$ cat src/rtl/core_mem_arbiter.sv
// Two-requester (fetch / load-store) arbiter onto one shared memory port with anti-starvation.
// Define ARB_TIMEOUT_EN to build in the bus watchdog that aborts stalled transfers.
module core_mem_arbiter #(
    parameter int STARVE_MAX     = 4,
    parameter int TIMEOUT_CYCLES = 255
) (
    input  logic        CLK,
    input  logic        NRST,
    input  logic        IF_REQ,
    input  logic [31:0] IF_ADDR,
    output logic [31:0] IF_RDATA,
    output logic        IF_DONE,
    input  logic        D_REQ,
    input  logic        D_WE,
    input  logic [31:0] D_ADDR,
    input  logic [31:0] D_WDATA,
    input  logic [3:0]  D_STRB,
    output logic [31:0] D_RDATA,
    output logic        D_DONE,
    output logic        BUS_VALID,
    output logic        BUS_WE,
    output logic [31:0] BUS_ADDR,
    output logic [31:0] BUS_WDATA,
    output logic [3:0]  BUS_STRB,
    input  logic        BUS_READY,
    input  logic [31:0] BUS_RDATA,
    output logic        MEM_BUSY,
    output logic        BUS_ERR
);

    localparam logic [31:0] NOP_INSN = 32'h0000_0013;
    localparam int          SW       = $clog2(STARVE_MAX + 1);
    localparam logic [SW-1:0] STARVE_LIM = SW'(STARVE_MAX);

    typedef enum logic [1:0] {IDLE, IF_XFER, D_XFER} state_t;

    state_t        state, next_state;
    logic          if_pend, d_pend;
    logic [31:0]   if_addr_q, d_addr_q, d_wdata_q;
    logic          d_we_q;
    logic [3:0]    d_strb_q;
    logic [SW-1:0] starve_cnt;
    logic          abort, if_end, d_end, if_take, d_take, grant_if, grant_d;

    assign if_end   = (state == IF_XFER) && (BUS_READY || abort);
    assign d_end    = (state == D_XFER)  && (BUS_READY || abort);
    // Completion frees the slot on the same edge, so the owner may re-request then.
    assign if_take  = IF_REQ && (!if_pend || if_end);
    assign d_take   = D_REQ  && (!d_pend  || d_end);
    assign grant_if = (state == IDLE) && (next_state == IF_XFER);
    assign grant_d  = (state == IDLE) && (next_state == D_XFER);
    assign MEM_BUSY = d_pend;

    // NOTE: sequential state uses non-blocking assignments so every register sees pre-edge values.
    always_ff @(posedge CLK) begin
        if (!NRST) state <= IDLE;
        else       state <= next_state;
    end

    // NOTE: next_state gets a default first so no path through the case infers a latch.
    always_comb begin
        next_state = state;
        case (state)
            IDLE: begin
                if (d_pend && (!if_pend || starve_cnt != STARVE_LIM)) next_state = D_XFER;
                else if (if_pend)                                   next_state = IF_XFER;
            end
            IF_XFER, D_XFER: if (BUS_READY || abort) next_state = IDLE;
            default: next_state = IDLE;
        endcase
    end

    always_comb begin
        BUS_VALID = 1'b0;
        BUS_WE    = 1'b0;
        BUS_ADDR  = '0;
        BUS_WDATA = '0;
        BUS_STRB  = '0;
        case (state)
            IF_XFER: begin
                BUS_VALID = 1'b1;
                BUS_ADDR  = if_addr_q;
                BUS_STRB  = 4'hF;
            end
            D_XFER: begin
                BUS_VALID = 1'b1;
                BUS_WE    = d_we_q;
                BUS_ADDR  = d_addr_q;
                BUS_WDATA = d_wdata_q;
                BUS_STRB  = d_strb_q;
            end
            default: ;
        endcase
    end

    always_ff @(posedge CLK) begin
        if (!NRST) begin
            if_pend <= 1'b0;
            d_pend  <= 1'b0;
        end else begin
            if (if_take)     if_pend <= 1'b1;
            else if (if_end) if_pend <= 1'b0;
            if (d_take)      d_pend  <= 1'b1;
            else if (d_end)  d_pend  <= 1'b0;
        end
    end

    // NOTE: request fields are only observed while their pending flag is set, so they carry no reset.
    always_ff @(posedge CLK) begin
        if (if_take) if_addr_q <= IF_ADDR;
        if (d_take) begin
            d_we_q    <= D_WE;
            d_addr_q  <= D_ADDR;
            d_wdata_q <= D_WDATA;
            d_strb_q  <= D_STRB;
        end
    end

    always_ff @(posedge CLK) begin
        if (!NRST)                                            starve_cnt <= '0;
        else if (grant_if)                                    starve_cnt <= '0;
        else if (grant_d && if_pend && starve_cnt != STARVE_LIM) starve_cnt <= starve_cnt + 1'b1;
    end

    always_ff @(posedge CLK) begin
        if (!NRST) begin
            IF_DONE  <= 1'b0;
            D_DONE   <= 1'b0;
            IF_RDATA <= NOP_INSN;
            D_RDATA  <= '0;
        end else begin
            IF_DONE <= if_end;
            D_DONE  <= d_end;
            if (if_end)            IF_RDATA <= abort ? NOP_INSN : BUS_RDATA;
            if (d_end && !d_we_q)  D_RDATA  <= abort ? 32'h0 : BUS_RDATA;
        end
    end

`ifdef ARB_TIMEOUT_EN
    localparam int WW = $clog2(TIMEOUT_CYCLES + 1);
    logic [WW-1:0] wd_cnt;

    assign abort = (state != IDLE) && !BUS_READY && (wd_cnt == WW'(TIMEOUT_CYCLES - 1));

    always_ff @(posedge CLK) begin
        if (!NRST)                                   wd_cnt <= '0;
        else if (state != IDLE && !BUS_READY && !abort) wd_cnt <= wd_cnt + 1'b1;
        else                                         wd_cnt <= '0;
    end

    always_ff @(posedge CLK) begin
        if (!NRST) BUS_ERR <= 1'b0;
        else       BUS_ERR <= abort;
    end
`else
    // Keeps the watchdog parameter referenced when the watchdog is compiled out.
    localparam int unused_timeout = TIMEOUT_CYCLES;
    assign abort   = 1'b0;
    assign BUS_ERR = 1'b0;
`endif

endmodule

$ cat config.mk
export PLATFORM = asap7
export DESIGN_NAME = core_mem_arbiter
export DESIGN_NICKNAME = d
export VERILOG_FILES = /design/src/rtl/core_mem_arbiter.sv
export SDC_FILE = /design/constraint.sdc
export NUM_CORES = 1
export LEC_CHECK = 0
export BUFFER_PORTS_ARGS = -buffer_cell BUFx2_ASAP7_75t_R
export CORE_UTILIZATION = 47
export CORNER = WC
export CTS_CLUSTER_SIZE = 25
export DETAILED_ROUTE_END_ITERATION = 16
export GPL_TIMING_DRIVEN = 0
export PLACE_DENSITY = 0.88
export SETUP_SLACK_MARGIN = 2.0
export SLEW_MARGIN = 20
export SYNTH_ARGS = -nofsm -noshare
export SYNTH_HDL_FRONTEND = slang
export SYNTH_SLANG_ARGS = --single-unit
$ cat constraint.sdc
# times in ps, capacitances in fF
create_clock -name CLK -period 370 [get_ports CLK]
set_clock_uncertainty 15 [all_clocks]
set_input_delay 55.5 -clock CLK [delete_from_list [all_inputs] [get_ports CLK]]
set_output_delay 55.5 -clock CLK [all_outputs]
set_load 2 [all_outputs]
$ cat asap7_excerpts/config.mk
# Some lines of asap7/config.mk
# A value set with ?= is a default, which the design's own settings replace.
export DONT_USE_CELLS          = *x1p*_ASAP7* *xp*_ASAP7*
export DONT_USE_CELLS          += SDF* ICG*
export IO_PLACER_H             ?= M4
export IO_PLACER_V             ?= M5
export PLACE_DENSITY ?= 0.60
export MIN_ROUTING_LAYER       ?= M2
export MIN_CLK_ROUTING_LAYER   ?= M4
export MAX_ROUTING_LAYER       ?= M7
$ cat asap7_excerpts/tech.lef
# Some lines of asap7/lef/asap7_tech_1x_201209.lef
LAYER M1
  TYPE ROUTING ;
  DIRECTION VERTICAL ;
  PITCH 0.036 ;
  WIDTH 0.018 ;
END M1
LAYER M2
  TYPE ROUTING ;
  DIRECTION HORIZONTAL ;
  WIDTH 0.018 ;
  PITCH 0.045 0.036 ;
END M2
LAYER M3
  TYPE ROUTING ;
  DIRECTION VERTICAL ;
  PITCH 0.036 ;
  WIDTH 0.018 ;
END M3
LAYER M4
  TYPE ROUTING ;
  DIRECTION HORIZONTAL ;
  PITCH 0.048 ;
  WIDTH 0.024 ;
END M4
LAYER M5
  TYPE ROUTING ;
  DIRECTION VERTICAL ;
  PITCH 0.048 ;
  WIDTH 0.024 ;
END M5
LAYER M6
  TYPE ROUTING ;
  DIRECTION HORIZONTAL ;
  PITCH 0.064 ;
  WIDTH 0.032 ;
END M6
LAYER M7
  TYPE ROUTING ;
  DIRECTION VERTICAL ;
  PITCH 0.064 ;
  WIDTH 0.032 ;
  TYPE ROUTING ;
  DIRECTION VERTICAL ;
END M7
# Some lines of asap7/lef/asap7sc7p5t_28_R_1x_220121a.lef
SITE asap7sc7p5t
  CLASS CORE ;
  SIZE 0.054 BY 0.270 ;
END asap7sc7p5t
$ cat asap7_excerpts/setRC.tcl
# Some lines of asap7/setRC.tcl
# Resistance in kohm and capacitance in fF, per um of wire. Final timing uses extracted values instead.
set_layer_rc -layer M2 -resistance 4.62311E-02 -capacitance 1.84542E-01
set_layer_rc -layer M3 -resistance 3.63251E-02 -capacitance 1.53955E-01
set_layer_rc -layer M4 -resistance 2.03083E-02 -capacitance 1.89434E-01
set_layer_rc -layer M5 -resistance 1.93005E-02 -capacitance 1.71593E-01
set_layer_rc -layer M6 -resistance 1.18619E-02 -capacitance 1.76146E-01
set_layer_rc -layer M7 -resistance 1.25311E-02 -capacitance 1.47030E-01
set_wire_rc -signal -resistance 3.23151E-02 -capacitance 1.73323E-01
set_wire_rc -clock -resistance 5.13971E-02 -capacitance 1.44549E-01
$ cat asap7_excerpts/cells.lib
/* Parts of the Liberty data used for synthesis and timing (excerpt, values as in the source). It
   holds, for a selection of cell families, the type with the most total area after synthesis of the
   first run. Some cells of the worst setup path after synthesis of the first run are included. Some
   of that path's arcs have their delay table, with only the index points near the path's slews and
   loads. Where several tables fit an arc's edges, the slowest sets its delay; tables that set no
   delay on this path are left out. Further tables are examples, with their first few index points
   only. All files have the units and conditions of the first. Everything else is left out. */
/* asap7/lib/NLDM/asap7sc7p5t_AO_RVT_SS_nldm_211120.lib.gz */
library (asap7sc7p5t_AO_RVT_SS_nldm_211120) {
  delay_model : table_lookup;
  capacitive_load_unit (1,ff);
  leakage_power_unit : "1pW";
  time_unit : "1ps";
  voltage_unit : "1V";
  nom_temperature : 100;
  nom_voltage : 0.63;
  operating_conditions (PVT_0P63V_100C) {
    process : 1;
    temperature : 100;
    voltage : 0.63;
  }
  power_lut_template (power_template_7x7_x1) {
    variable_1 : input_transition_time;
    variable_2 : total_output_net_capacitance;
  }
  cell (AO21x1_ASAP7_75t_R) {
    area : 0.08748;
    leakage_power () {
      value : 1595.57;
    }
    pin (Y) {
      direction : output;
      function : "(A1 * A2) + (B)";
      max_capacitance : 46.08;
      internal_power () {
        related_pin : "B";
        when : "(!A1 * !A2)";
        rise_power (power_template_7x7_x1) {
          index_1 ("5, 10");
          index_2 ("0.72, 1.44");
          values ( \
            "0.0825674, 0.085276", \
            "0.0801757, 0.0829891" \
          );
        }
      }
    }
    pin (A1) {
      direction : input;
      capacitance : 0.514506;
      rise_capacitance : 0.514506;
      fall_capacitance : 0.50706;
    }
    pin (A2) {
      direction : input;
      capacitance : 0.528252;
      rise_capacitance : 0.528014;
      fall_capacitance : 0.528252;
    }
    pin (B) {
      direction : input;
      capacitance : 0.529141;
      rise_capacitance : 0.525341;
      fall_capacitance : 0.529141;
    }
  }
}
/* asap7/lib/NLDM/asap7sc7p5t_INVBUF_RVT_SS_nldm_220122.lib.gz */
library (asap7sc7p5t_INVBUF_RVT_SS_nldm_211120) {
  lu_table_template (delay_template_7x7_x1) {
    variable_1 : input_net_transition;
    variable_2 : total_output_net_capacitance;
  }
  cell (BUFx3_ASAP7_75t_R) {
    area : 0.08748;
    pin (Y) {
      direction : output;
      function : "A";
      max_capacitance : 92.16;
      timing () {
        related_pin : "A";
        timing_sense : positive_unate;
        timing_type : combinational;
        cell_rise (delay_template_7x7_x1) {
          index_1 ("20, 40, 80");
          index_2 ("2.88, 5.76, 11.52");
          values ( \
            "30.8771, 37.5719, 50.2205", \
            "37.6256, 44.2903, 56.9299", \
            "47.4832, 54.324, 67.0602" \
          );
        }
      }
    }
    pin (A) {
      direction : input;
      capacitance : 0.587707;
      rise_capacitance : 0.587656;
      fall_capacitance : 0.587707;
    }
  }
  cell (INVx3_ASAP7_75t_R) {
    area : 0.0729;
    pin (Y) {
      direction : output;
      function : "!A";
      max_capacitance : 92.16;
      timing () {
        related_pin : "A";
        timing_sense : negative_unate;
        timing_type : combinational;
        cell_fall (delay_template_7x7_x1) {
          index_1 ("20, 40");
          index_2 ("2.88, 5.76");
          values ( \
            "14.3869, 19.3142", \
            "19.5175, 26.2252" \
          );
        }
      }
    }
    pin (A) {
      direction : input;
      capacitance : 1.64217;
      rise_capacitance : 1.64217;
      fall_capacitance : 1.6398;
    }
  }
}
/* asap7/lib/NLDM/asap7sc7p5t_OA_RVT_SS_nldm_211120.lib.gz */
library (asap7sc7p5t_OA_RVT_SS_nldm_211120) {
  lu_table_template (delay_template_7x7_x1) {
    variable_1 : input_net_transition;
    variable_2 : total_output_net_capacitance;
  }
  cell (OA211x2_ASAP7_75t_R) {
    area : 0.11664;
    leakage_power () {
      value : 2244.72;
    }
    pin (Y) {
      direction : output;
      function : "(A1 * B * C) + (A2 * B * C)";
      max_capacitance : 92.16;
    }
    pin (A1) {
      direction : input;
      capacitance : 0.452518;
      rise_capacitance : 0.450054;
      fall_capacitance : 0.452518;
    }
    pin (A2) {
      direction : input;
      capacitance : 0.481403;
      rise_capacitance : 0.481403;
      fall_capacitance : 0.480953;
    }
    pin (B) {
      direction : input;
      capacitance : 0.364942;
      rise_capacitance : 0.364942;
      fall_capacitance : 0.359935;
    }
    pin (C) {
      direction : input;
      capacitance : 0.375156;
      rise_capacitance : 0.375156;
      fall_capacitance : 0.368269;
    }
  }
  cell (OAI22x1_ASAP7_75t_R) {
    area : 0.1458;
    pin (Y) {
      direction : output;
      function : "(!A1 * !A2) + (!B1 * !B2)";
      max_capacitance : 46.08;
      timing () {
        related_pin : "A2";
        timing_sense : negative_unate;
        timing_type : combinational;
        when : "(!A1 * B1 * !B2)";
        cell_fall (delay_template_7x7_x1) {
          index_1 ("40, 80");
          index_2 ("1.44, 2.88");
          values ( \
            "26.7413, 34.0583", \
            "35.3948, 45.0297" \
          );
        }
      }
    }
    pin (A1) {
      direction : input;
      capacitance : 0.986373;
      rise_capacitance : 0.978498;
      fall_capacitance : 0.986373;
    }
    pin (A2) {
      direction : input;
      capacitance : 1.12479;
      rise_capacitance : 1.12479;
      fall_capacitance : 1.12278;
    }
    pin (B1) {
      direction : input;
      capacitance : 0.900174;
      rise_capacitance : 0.900174;
      fall_capacitance : 0.897666;
    }
    pin (B2) {
      direction : input;
      capacitance : 1.03847;
      rise_capacitance : 1.03847;
      fall_capacitance : 1.02743;
    }
  }
}
/* asap7/lib/NLDM/asap7sc7p5t_SEQ_RVT_SS_nldm_220123.lib */
library (asap7sc7p5t_SEQ_RVT_SS_nldm_220123) {
  lu_table_template (delay_template_7x7) {
    variable_1 : input_net_transition;
    variable_2 : total_output_net_capacitance;
  }
  power_lut_template (passive_power_template_7x1) {
    variable_1 : input_transition_time;
  }
  cell (DFFHQNx1_ASAP7_75t_R) {
    area : 0.2916;
    leakage_power () {
      value : 3148.24;
    }
    pin (QN) {
      direction : output;
      function : "IQN";
      max_capacitance : 46.08;
      timing () {
        related_pin : "CLK";
        timing_sense : non_unate;
        timing_type : rising_edge;
        cell_rise (delay_template_7x7) {
          index_1 ("5, 10");
          index_2 ("0.72, 1.44");
          values ( \
            "68.8935, 76.5347", \
            "70.7005, 78.3365" \
          );
        }
      }
    }
    pin (CLK) {
      direction : input;
      capacitance : 0.446638;
      rise_capacitance : 0.446567;
      fall_capacitance : 0.446638;
      internal_power () {
        when : "(!D * !QN)";
        fall_power (passive_power_template_7x1) {
          index_1 ("5, 10");
          values ( \
            "0.451302, 0.449199" \
          );
        }
      }
    }
    pin (D) {
      direction : input;
      capacitance : 0.524726;
      rise_capacitance : 0.524726;
      fall_capacitance : 0.518657;
    }
    ff (IQN,IQNN) {
      clocked_on : "CLK";
      next_state : "!D";
    }
  }
}
/* asap7/lib/NLDM/asap7sc7p5t_SIMPLE_RVT_SS_nldm_211120.lib.gz */
library (asap7sc7p5t_SIMPLE_RVT_SS_nldm_211120) {
  lu_table_template (delay_template_7x7_x1) {
    variable_1 : input_net_transition;
    variable_2 : total_output_net_capacitance;
  }
  cell (NAND2x1_ASAP7_75t_R) {
    area : 0.08748;
    leakage_power () {
      value : 1019.9;
    }
    pin (Y) {
      direction : output;
      function : "(!A) + (!B)";
      max_capacitance : 46.08;
      timing () {
        related_pin : "A";
        timing_sense : negative_unate;
        timing_type : combinational;
        cell_rise (delay_template_7x7_x1) {
          index_1 ("10, 20");
          index_2 ("2.88, 5.76");
          values ( \
            "30.9931, 49.4975", \
            "34.5319, 53.1347" \
          );
        }
      }
    }
    pin (A) {
      direction : input;
      capacitance : 0.924899;
      rise_capacitance : 0.924899;
      fall_capacitance : 0.89242;
    }
    pin (B) {
      direction : input;
      capacitance : 0.924444;
      rise_capacitance : 0.924352;
      fall_capacitance : 0.924444;
    }
  }
}
* After elaboration in Yosys (flattened, before gate mapping)
Cells that the tools add are included.
W data, S select, Z words.
** Cells by class
- Multiplexer cells :: 13
- $add $sub $neg :: 1
- Bitwise logic cells :: 1
- Eq/ne operators :: 5
- Reductions and logical operators :: 21
** Operator list (count)
- $pmux W32 S2 :: 1
- $mux W32 :: 1
- $logic_and A1 B1 Y1 :: 10
- $pmux W4 S2 :: 1
- $mux W1 :: 6
- $mux W2 :: 3
- $eq A2 B1 Y1 const B :: 2
- $eq A2 B2 Y1 const B :: 2
- $pmux W2 S2 :: 1
- $reduce_bool A2 Y1 :: 2
- $reduce_or A2 Y1 :: 2
- $add A3 B1 Y3 const B :: 1
- $logic_not A1 Y1 :: 3
- $logic_or A1 B1 Y1 :: 3
- $ne A3 B3 Y1 const B :: 1
- $logic_not A2 Y1 :: 1
- $not A1 Y1 :: 1
** Word-level totals
- Output and inout bits :: 138
- Logic and storage cells :: 54
- Register bits :: 174
- Input port bits :: 138

* Longest topological paths before layout
Gate-level depths: netlist of the first run.
- Depth after elaboration :: 9
- Mapped depth :: 8

* Least setup slack after synthesis of the first run
No wires, ideal clock.
- Kind :: reg2out
- Start :: register state[1]
- End :: output port BUS_ADDR[16]
- Stages on the path, launching flop included :: 7
- Slack :: -12.8 ps
- Arrival :: 312.3 ps
- Cells stage by stage :: DFFHQNx1 > BUFx6f > INVx3 > NAND2x1 > BUFx3 > BUFx3 > OAI22x1
** On the way
- Longest elaborated chain between the ends :: 2
** Ends and longest elaborated chain
- start: declaration :: line 37 : state_t state, next_state;
- start signal: assignment :: line 57 : else state <= next_state;
- $eq A2 B2 Y1 / $eq A2 B1 Y1 (equally long branches) :: line 79 : case (state)
- $pmux W32 S2 (*) :: line 79
- end: declaration :: line 22 : output logic [31:0] BUS_ADDR,
Every way passes the cells marked *; elsewhere a longest branch is shown, timed or not.

* Worst setup path after layout of the first run
- Start :: register state[1]
- End :: output port BUS_ADDR[13]
Same word-level chain as after synthesis.

* Use of the excerpt's cells after synthesis of the first run
** Cells by type
- DFFHQNx1 :: count 174, area of all instances 50.738 um2
- AO21x1 :: count 106, area of all instances 9.273 um2
- OA211x2 :: count 61, area of all instances 7.115 um2
- NAND2x1 :: count 69, area of all instances 6.036 um2
- OAI22x1 :: count 32, area of all instances 4.666 um2
- BUFx3 :: count 41, area of all instances 3.587 um2
- INVx3 :: count 2, area of all instances 0.146 um2
- types not in the excerpt (19) :: count 363, area of all instances 29.816 um2
- total :: count 848, area of all instances 111.377 um2

* Cell delays on the worst setup path before layout of the first run
No wires, ideal clock.
** Launch
- Kind :: reg2out
- Clock arrival at the launching flip-flop :: 0.0 ps
** Arc by arc
- DFFHQNx1 :: arc CLK to QN, transitions rise to rise, input transition 0.0 ps, fanout 1, load 1.12 fF, cell delay 71.3 ps, arrival at the output 71.3 ps
- BUFx6f :: arc A to Y, transitions rise to rise, input transition 34.2 ps, fanout 8, load 6.90 fF, cell delay 35.8 ps, arrival at the output 107.2 ps
- INVx3 :: arc A to Y, transitions rise to fall, input transition 23.0 ps, fanout 5, load 3.52 fF, cell delay 16.3 ps, arrival at the output 123.5 ps
- NAND2x1 :: arc A to Y, transitions fall to rise, input transition 17.1 ps, fanout 6, load 3.12 fF, cell delay 35.1 ps, arrival at the output 158.5 ps
- BUFx3 :: arc A to Y, transitions rise to rise, input transition 55.0 ps, fanout 10, load 10.71 fF, cell delay 58.9 ps, arrival at the output 217.5 ps
- BUFx3 :: arc A to Y, transitions rise to rise, input transition 56.9 ps, fanout 10, load 11.25 fF, cell delay 60.6 ps, arrival at the output 278.1 ps
- OAI22x1 :: arc A2 to Y, transitions rise to fall, input transition 59.4 ps, fanout 1, load 2.00 fF, cell delay 34.2 ps, arrival at the output 312.3 ps
** At the end point
- Arrival :: 312.3 ps
- Required time :: 299.5 ps
- Slack :: -12.8 ps

==> results.toml, run 1 <==
[route]
first_pass_iters = 4
antenna_left = 0
drcViolationCount = 0
avgRoutedWirePerCell_um = 2.73
routed_via_density = 7.10
drt_first_iter_violations = 274
vias = 11700
wirelength_um = 4490

[floorplanning]
dieWidth_um = 17.4
start_util_pct = 48.0
dieArea_um2 = 303
std_cell_rows = 56
io_pins = 276
core_um2 = 232
die_h_um = 17.4

[power]
seqPwrFrac_pct = 42.2
p_total_mw = 1.30
ir_drop_mv = 4.94
combPwrFrac_pct = 25.5
total_leakage_power_nw = 2730
switching_power_mw = 0.401
swShare_pct = 30.9
p_per_area_mw_per_mm2 = 7050
p_int_mw = 0.893
pwr-share-clk_pct = 32.3

[timing]
timing.final.crit_share_pct = 138
hold_viol = 0
setup-violations-final = 243
worst_pin_slew_ps = 110
slew_viol_final = 0
period_minus_slack_ps = 512
max_slew_margin_pct = 65.7
setup_ws_ps = -142
fmax_mhz = 1950
rsz0062_at_grt = "true"

[setup_path]
crit_top_cell = "BUFx6f"
arrival_ps = 442
path_cells = "BUFx6f, BUFx6f, NAND2x2, BUFx6f, OAI22x1, BUFx3"
path_max_fanout = 7
end_kind = "output pin"
critPathLaunch = "state[1]"
critPathRequiredTime_ps = 300
slowest_stage = "DFFHQNx1"
cp-start-kind = "flop"
worst_r2r_startpoint = "state[1]"
crit_type = "reg -> out"
slowest_delay_ps = 86

[global_route]
busiest_layer = "M3"
grt_pass1_wl_um = 5350
overflow = 0
grt_util_m3_pct = 29.9
use_m2_pct = 26.8
grt.total_usage_pct = 14.0
grt_pass1_vias = 10200
grt_max_degree = 20
grt.m4_usage_pct = 6.19

[layout]
post-route-cell-area_um2 = 184
area_delta_synth_final_pct = 65.1
drive_gt1_share_pct = 60.3
nets = 1658
final_cell_mix = "BUFx2, DFFHQNx1, AO21x1"
antennaDiodeCount = 0
final_common_cell = "BUFx2"
stdcell_count = 1645

[logic_synthesis]
synth_warnings = 1
ys_seq_elements = 174
syn-num-nets = 986
synth_cells = 848
syn_area_um2 = 111
ys_types = 26
synth-seq-area-share_pct = 45.6
avgSynthCellArea_um2 = 0.131

[hold_path]
hold_path.class = "in -> reg"
hp-start = "BUS_RDATA[1]"

[clock_tree]
cts_tree = "done"
clk_latency_ps = 128
h-tree-depth = 4
cts.reportedPaths.clkPinSlew_ps = 29
root_buffer = "BUFx4"
cts_made_buffers = 17
clock_sinks = 174
clockBufferDepth = 2

[placement]
port_buffers = 271
placed_area_um2 = 135
dp_hpwl_um = 2040
dp.cells = 1231
gp_congestion = 0.566

[outcome]
violations = "negative setup slack"
outcome = "finished with violations"

[flow_run]
maxCapViolations = 0
synth_stat cells, drive strengths merged:
cell type	number	area share [%]
NOR2	37	2.9
NAND2	69	5.4
AND3	37	2.9
INV	108	4.3
AO31	2	0.42
AOI21	71	7.4
OA21	4	0.37
AO32	1	0.10
AND4	1	0.092
DFFHQN	174	46
OAI22	32	4.2
OR2	4	0.31
AND2	3	0.29
OR3	1	0.079
OA211	61	6.4
TIELO	1	0.039
OAI21	6	0.63
BUF	127	9.9
OR4	1	0.092
AO21	106	8.3
OR5	2	0.21
through the flow:
step | utilization [%] | setup WS, ps | setup TNS, ps | hold WS (ps)
5_1_grt | 79.3 | -155 | -21983 | 3.03
3_5_place_dp | 58.1 | -67.7 | -4357 | 79.1
4_1_cts | 72.1 | -125 | -12897 | -22.5
6_report | 79.3 | -142 | -20570 | 9.43
2_1_floorplan | - | -5.06 | -135 | 45.8
3_3_place_gp | 58.1 | -69.5 | -4097 | 78.8
worst paths after layout:
kind,end,slack (ps),depth (start not counted)
setup / recovery,BUS_ADDR[13],-142,6
hold / removal,IF_RDATA[1],9,4
setup reg to reg,D_RDATA[7],-107,10
hold reg to reg,d_wdata_q[8],90,2
registers in the layout, indices dropped and copies added (netlist names):
signal	cells
if_pend	1
starve_cnt	3
MEM_BUSY	1
d_strb_q	4
state	2
d_addr_q	32
IF_RDATA	32
d_we_q	1
D_DONE	1
IF_DONE	1
if_addr_q	32
d_wdata_q	32
D_RDATA	32
final cells by class:
| type | instances | area (µm²) |
|---|---|---|
| Fill cell | 727 | 48.0 |
| Timing Repair Buffer | 714 | 59.4 |
| Tie cell | 1 | 0.0437 |
| Clock buffer | 19 | 4.01 |
| Sequential cell | 174 | 50.7 |
| Inverter | 108 | 4.83 |
| Tap cell | 112 | 3.27 |
| Multi-Input combinational cell | 438 | 46.8 |
| Buffer | 66 | 10.8 |
| Clock inverter | 13 | 4.01 |
critical path: cells and delay by family (launching register included):
kind,cells,cell delay [ps]
DFF,1,86
and+or+nand+nor,1,46
buffers and inverters,4,153
AOI/OAI and AO/OA,1,25
timing repair:
action,CTS,global route
pin swaps,36,89
gates cloned,12,20
hold buffers,255,104
resized for setup,186,165
endpoints found under the setup margin,190,245
setup buffers,18,35
hold endpoints to repair,173,111
metal layers:
layer	routed length (µm)	share of wire [%]
M6	0	0
M4	586	13
M2	1250	28
M7	0	0
M5	348	7.8
M3	2300	51
kinds of logic after synthesis:
| group | count (synthesis) | synth area share (%) |
|---|---|---|
| AO/OA/AOI/OAI | 283 | 27.9 |
| buffers and inverters | 235 | 14.2 |
| flip-flops | 174 | 45.6 |
| AND/OR/NAND/NOR | 155 | 12.3 |
| other | 1 | 0.0393 |
power by group through the flow:
stage,Combinational (mW),Clock (mW),Sequential (mW)
5_1_grt,0.338,0.430,0.549
6_report,0.330,0.420,0.547
4_1_cts,0.264,0.410,0.540
3_3_place_gp,0.201,0,0.554
3_5_place_dp,0.203,0,0.555
2_1_floorplan,0.146,0,0.551
Note: power is estimated with default switching activity, not from simulation.
==> run 2: changes to the inputs <==
CORE_ASPECT_RATIO = 0.9   (was unset)
==> run 2 against run 1 <==
The run still ends with negative setup slack unresolved. Wire length decreased by 12%. Count of clock-buffer cells in the layout shrank 1. Die area about the same. Clock power about the same. Sequential share of layout area rose by 0.65 points. Flip-flop and latch count unchanged. Global-route usage down 0.36 points. Sequential power about the same. Utilization fell by 1.8 points. First-iteration DRC count down 21%. Critical path type unchanged. Largest cell class unchanged. Largest power group unchanged.
==> results.toml, run 2 (synthesis gave the netlist of run 1 again) <==
[route]
drcViolationCount = 0
wirelength_um = 3960
vias = 11300
avgRoutedWirePerCell_um = 2.44
wl_m2_um = 1150
antenna_left = 0
m4WireLength_um = 462
routed_via_density = 6.93
drt_first_iter_violations = 217
wl_m3_um = 2070
first_pass_iters = 4

[placement]
gp_congestion = 0.589
port_buffers = 271
dp_hpwl_um = 2050

[floorplanning]
die_h_um = 16.6
io_pins = 276
core_um2 = 232
dieWidth_um = 18.2
start_util_pct = 48.0
dieArea_um2 = 303
std_cell_rows = 53

[layout]
area_delta_synth_final_pct = 61.3
nets = 1643
final_common_cell = "BUFx2"
final_core_util_pct = 77.5
fillers = 787
drive_gt1_share_pct = 58.9
antennaDiodeCount = 0
final_cell_mix = "BUFx2, DFFHQNx1, INVx1, AO21x1, BUFx3"

[outcome]
outcome = "finished with violations"
violations = "negative setup slack"

[power]
switching_power_mw = 0.394
seqPwrFrac_pct = 42.7
p_per_area_mw_per_mm2 = 7090
p_int_mw = 0.879
ir_drop_mv = 5.12
swShare_pct = 30.9
combPwrFrac_pct = 24.6
pwr-share-clk_pct = 32.7
total_leakage_power_nw = 2670

[setup_path]
endpoint = "BUS_ADDR[11]"
crit_type = "reg -> out"
reg2reg_slack_ps = -126
path_cells = "BUFx6f, BUFx6f, NAND2x2, BUFx6f, OAI22x1, BUFx3"
path_max_fanout = 7
r2r_cells = 11
worstReg2RegEnd = "IF_RDATA[17]"
crit_top_cell = "BUFx6f"
slowest_delay_ps = 84
slowest_stage = "DFFHQNx1"
crit_buf_inv = 4
end_kind = "output pin"
cp_top_family = "buffers and inverters"
critical_path_cell_count = 6
critPathRequiredTime_ps = 300
cp-start-kind = "flop"
worst_r2r_startpoint = "state[0]"
arrival_ps = 435
critPathLaunch = "state[1]"

[global_route]
overflow = 0
grt_max_degree = 21
grt_pass1_wl_um = 5240
grt_pass1_vias = 10200
grt.total_usage_pct = 13.6

[timing]
setup_ws_ps = -135
setup-violations-final = 243
worst_pin_slew_ps = 112
timing.final.crit_share_pct = 137
hold_viol = 0
max_slew_margin_pct = 65.0
setup_tns_ps = -25630
period_minus_slack_ps = 505
rsz0062_at_grt = "true"
slew_viol_final = 0
fmax_mhz = 1980

[clock_tree]
cts_tree = "done"
clk_latency_ps = 130
clock_sinks = 174
clockBufferDepth = 2
root_buffer = "BUFx4"
cts.reportedPaths.clkPinSlew_ps = 31
h-tree-depth = 4
cts_made_buffers = 17

[hold_path]
hold_path.class = "in -> reg"

[flow_run]
maxCapViolations = 0
## run 2: metal layers
layer	global-route usage, %	vias to the layer above	part of all wire [%]
M1	-	4060	-
M7	0	-	0
M5	6.35	0	7.1
M3	29.3	1087	52
M2	26.8	5826	29
M4	3.66	285	12
M6	0	0	0
## run 2: metrics by stage
stage	area (µm²)	std cells	total power [mW]	setup slack, ps	hold slack [ps]
2_1_floorplan	112	848	0.697	-5.06	45.8
3_3_place_gp	135	1225	0.755	-66.0	78.8
3_5_place_dp	135	1225	0.759	-66.8	79.2
4_1_cts	168	1524	1.21	-122	-24.2
5_1_grt	180	1624	1.30	-143	0.0301
6_report	180	1624	1.27	-135	6.19
## run 2: layout make-up
class                           count  area [µm²]  area share [%]
Buffer                            106        13.0            7.22
Clock buffer                       18        3.81            2.12
Clock inverter                     14        4.27            2.38
Inverter                          108        4.81            2.68
Multi-Input combinational cell    438        45.9            25.6
Sequential cell                   174        50.7            28.2
Tap cell                          106        3.09            1.72
Tie cell                            1      0.0437          0.0243
Timing Repair Buffer              659        54.0            30.1
## run 2: how the worst min path moves through the flow
stage               endpoint         from  cells after the start
3_3_place_gp   d_wdata_q[23]  D_WDATA[23]                      2
2_1_floorplan         D_DONE    BUS_READY                      1
3_5_place_dp   d_wdata_q[20]  D_WDATA[20]                      2
5_1_grt         d_addr_q[28]   D_ADDR[28]                      4
6_report        d_addr_q[11]   D_ADDR[11]                      4
4_1_cts         if_addr_q[0]       IF_REQ                      3
## run 2: tightest hold or removal path: cells and delay by family
family          cells  cell delay [ps]
compound gates      1               34
buf+inv             3               80
## run 2: repair_timing
action / 4_1_cts / 5_1_grt
endpoints found under the setup margin: 154 / 244
gates cloned: 13 / 12
gates resized for setup: 177 / 104
pin swaps: 37 / 38
hold buffers: 255 / 71
setup buffers: 17 / 21
hold endpoints to repair: 173 / 73
## run 2: power groups by stage
stage,Clock [mW],Combinational [mW],Sequential (mW)
6_report,0.417,0.313,0.544
2_1_floorplan,0,0.146,0.551
5_1_grt,0.428,0.321,0.546
3_5_place_dp,0,0.203,0.555
4_1_cts,0.412,0.262,0.541
3_3_place_gp,0,0.201,0.554
==> run 3: changes to the inputs <==
ABC_CLOCK_PERIOD_IN_PS = 370   (was unset)
CORE_UTILIZATION = 45   (was 47)
PLACE_DENSITY = 0.85   (was 0.88)
SETUP_SLACK_MARGIN = 50.0   (was 2.0)
==> run 3 against run 2 <==
Critical path depth rose by 1. Flip-flop and latch count stayed put. Global-route usage down 0.50 points. Largest cell class unchanged. The run still ends with negative setup slack unresolved.
==> results.toml, run 3 (synthesis gave the netlist of run 1 again) <==
[outcome]
outcome = "finished with violations"
violations = "negative setup slack"

[route]
avgRoutedWirePerCell_um = 2.31
drt_first_iter_violations = 229
first_pass_iters = 4
drcViolationCount = 0
antenna_left = 0
wirelength_um = 3760
vias = 10900
routed_via_density = 6.72

[setup_path]
crit_buf_inv = 5
slowest_stage = "DFFHQNx1"
cp_top_family = "buffers and inverters"
crit_type = "reg -> out"
worst_r2r_startpoint = "state[1]"
r2r_cells = 10
crit_top_cell = "BUFx6f"
path_max_fanout = 6
end_kind = "output pin"
arrival_ps = 425
reg2reg_slack_ps = -106
critPathLaunch = "state[1]"
path_cells = "BUFx6f, INVx5, NAND2x2, BUFx2, BUFx6f, OAI22x1, BUFx3"
critPathRequiredTime_ps = 300
slowest_delay_ps = 82
cp-start-kind = "flop"
worstReg2RegEnd = "D_RDATA[17]"

[hold_path]
hold_path.class = "in -> reg"
worstHoldPathCells = 4
hp-start = "D_ADDR[28]"
whs_endpoint = "d_addr_q[28]"

[timing]
holdWs_ps = 7.30
setup_ws_ps = -126
slew_viol_final = 0
worst_pin_slew_ps = 107
timing.final.crit_share_pct = 134
hold_viol = 0
rsz0062_at_grt = "true"
setup-violations-final = 242
period_minus_slack_ps = 496
fmax_mhz = 2020
max_slew_margin_pct = 66.6
setup_tns_ps = -18966

[power]
ir_drop_mv = 6.09
total_leakage_power_nw = 2820
p_int_mw = 0.877
pwr-share-clk_pct = 31.9
swShare_pct = 30.3
switching_power_mw = 0.383
p_per_area_mw_per_mm2 = 6940
p_total_mw = 1.26
combPwrFrac_pct = 24.8
seqPwrFrac_pct = 43.3

[clock_tree]
cts_tree = "done"
cts.reportedPaths.clkPinSlew_ps = 28
clk_latency_ps = 127
h-tree-depth = 4
clockBufferDepth = 2
cts_made_buffers = 17
root_buffer = "BUFx4"
clock_sinks = 174

[floorplanning]
dieWidth_um = 18.6
std_cell_rows = 54
dieArea_um2 = 315
io_pins = 276
start_util_pct = 46.2
core_um2 = 241
die_h_um = 16.9

[layout]
antennaDiodeCount = 0
stdcell_count = 1627
drive_gt1_share_pct = 60.6
nets = 1644
regArea_um2 = 50.7
fillers = 928
area_delta_synth_final_pct = 63.5
multi_input_area_um2 = 47.6
post-route-cell-area_um2 = 182
final_cell_mix = "BUFx2, DFFHQNx1, BUFx3"
final_common_cell = "BUFx2"
final_core_util_pct = 75.6

[placement]
gp_congestion = 0.561
placed_area_um2 = 137
dp.cells = 1227
port_buffers = 271
dp_hpwl_um = 2050
pre_cts_ws_ps = -65.4

[global_route]
grt_max_degree = 20
grt.total_usage_pct = 13.1
grt_pass1_vias = 10400
grt_pass1_wl_um = 5210
overflow = 0

[flow_run]
maxCapViolations = 0
## run 3: changes by cell type in the layout (fill, tap and decap cells not counted), sizes merged
cell     delta
INV         +2
NAND2       +1
CKINVDC     -2
## run 3: metal layers
| layer | wire length (µm) | track usage (%) | vias to the layer above |
|---|---|---|---|
| M2 | 1140 | 25.1 | 5692 |
| M4 | 349 | 3.33 | 286 |
| M3 | 1980 | 29.2 | 881 |
| M7 | 3 | 0 | - |
| M6 | 0 | 0 | 2 |
| M5 | 281 | 6.00 | 2 |
| M1 | - | - | 4063 |
## run 3: final cells by class
cell class	instances	area share (%)
flip-flops and latches	174	27.9
plain buffers	127	8.66
repair buffers	638	28.8
clock buffers	18	2.09
tie cells	1	0.0240
multi-input cells	439	26.1
clock inverters	14	2.03
inverters	108	2.65
well taps	108	1.73
## run 3: worst min-delay path: cells and delay by family
| family | cells | cell delay (ps) |
|---|---|---|
| buffers and inverters | 3 | 81 |
| AO/OA/AOI/OAI | 1 | 32 |
## run 3: repair_timing
action / in CTS / in global routing
setup buffers: 32 / 8
pin swaps: 5 / 18
endpoints found under the setup margin: 302 / 309
endpoints found under the hold margin: 173 / 45
gates cloned: 16 / 5
hold buffers: 262 / 45
gates resized for setup: 184 / 62
## run 3: worst max path at each step
stage / endpoint / cells after the start
2_1_floorplan: D_RDATA[3] / 8
3_3_place_gp: BUS_ADDR[22] / 7
4_1_cts: BUS_ADDR[22] / 7
3_5_place_dp: BUS_ADDR[15] / 6
6_report: BUS_ADDR[28] / 7
5_1_grt: BUS_ADDR[22] / 7
## run 3: power groups by stage
stage	Clock (mW)	Sequential, mW	Combinational [mW]
after floorplan	0	0.552	0.154
after global placement	0	0.555	0.209
after detailed placement	0	0.556	0.212
after CTS	0.401	0.543	0.283
after global routing	0.417	0.548	0.323
final	0.403	0.547	0.314
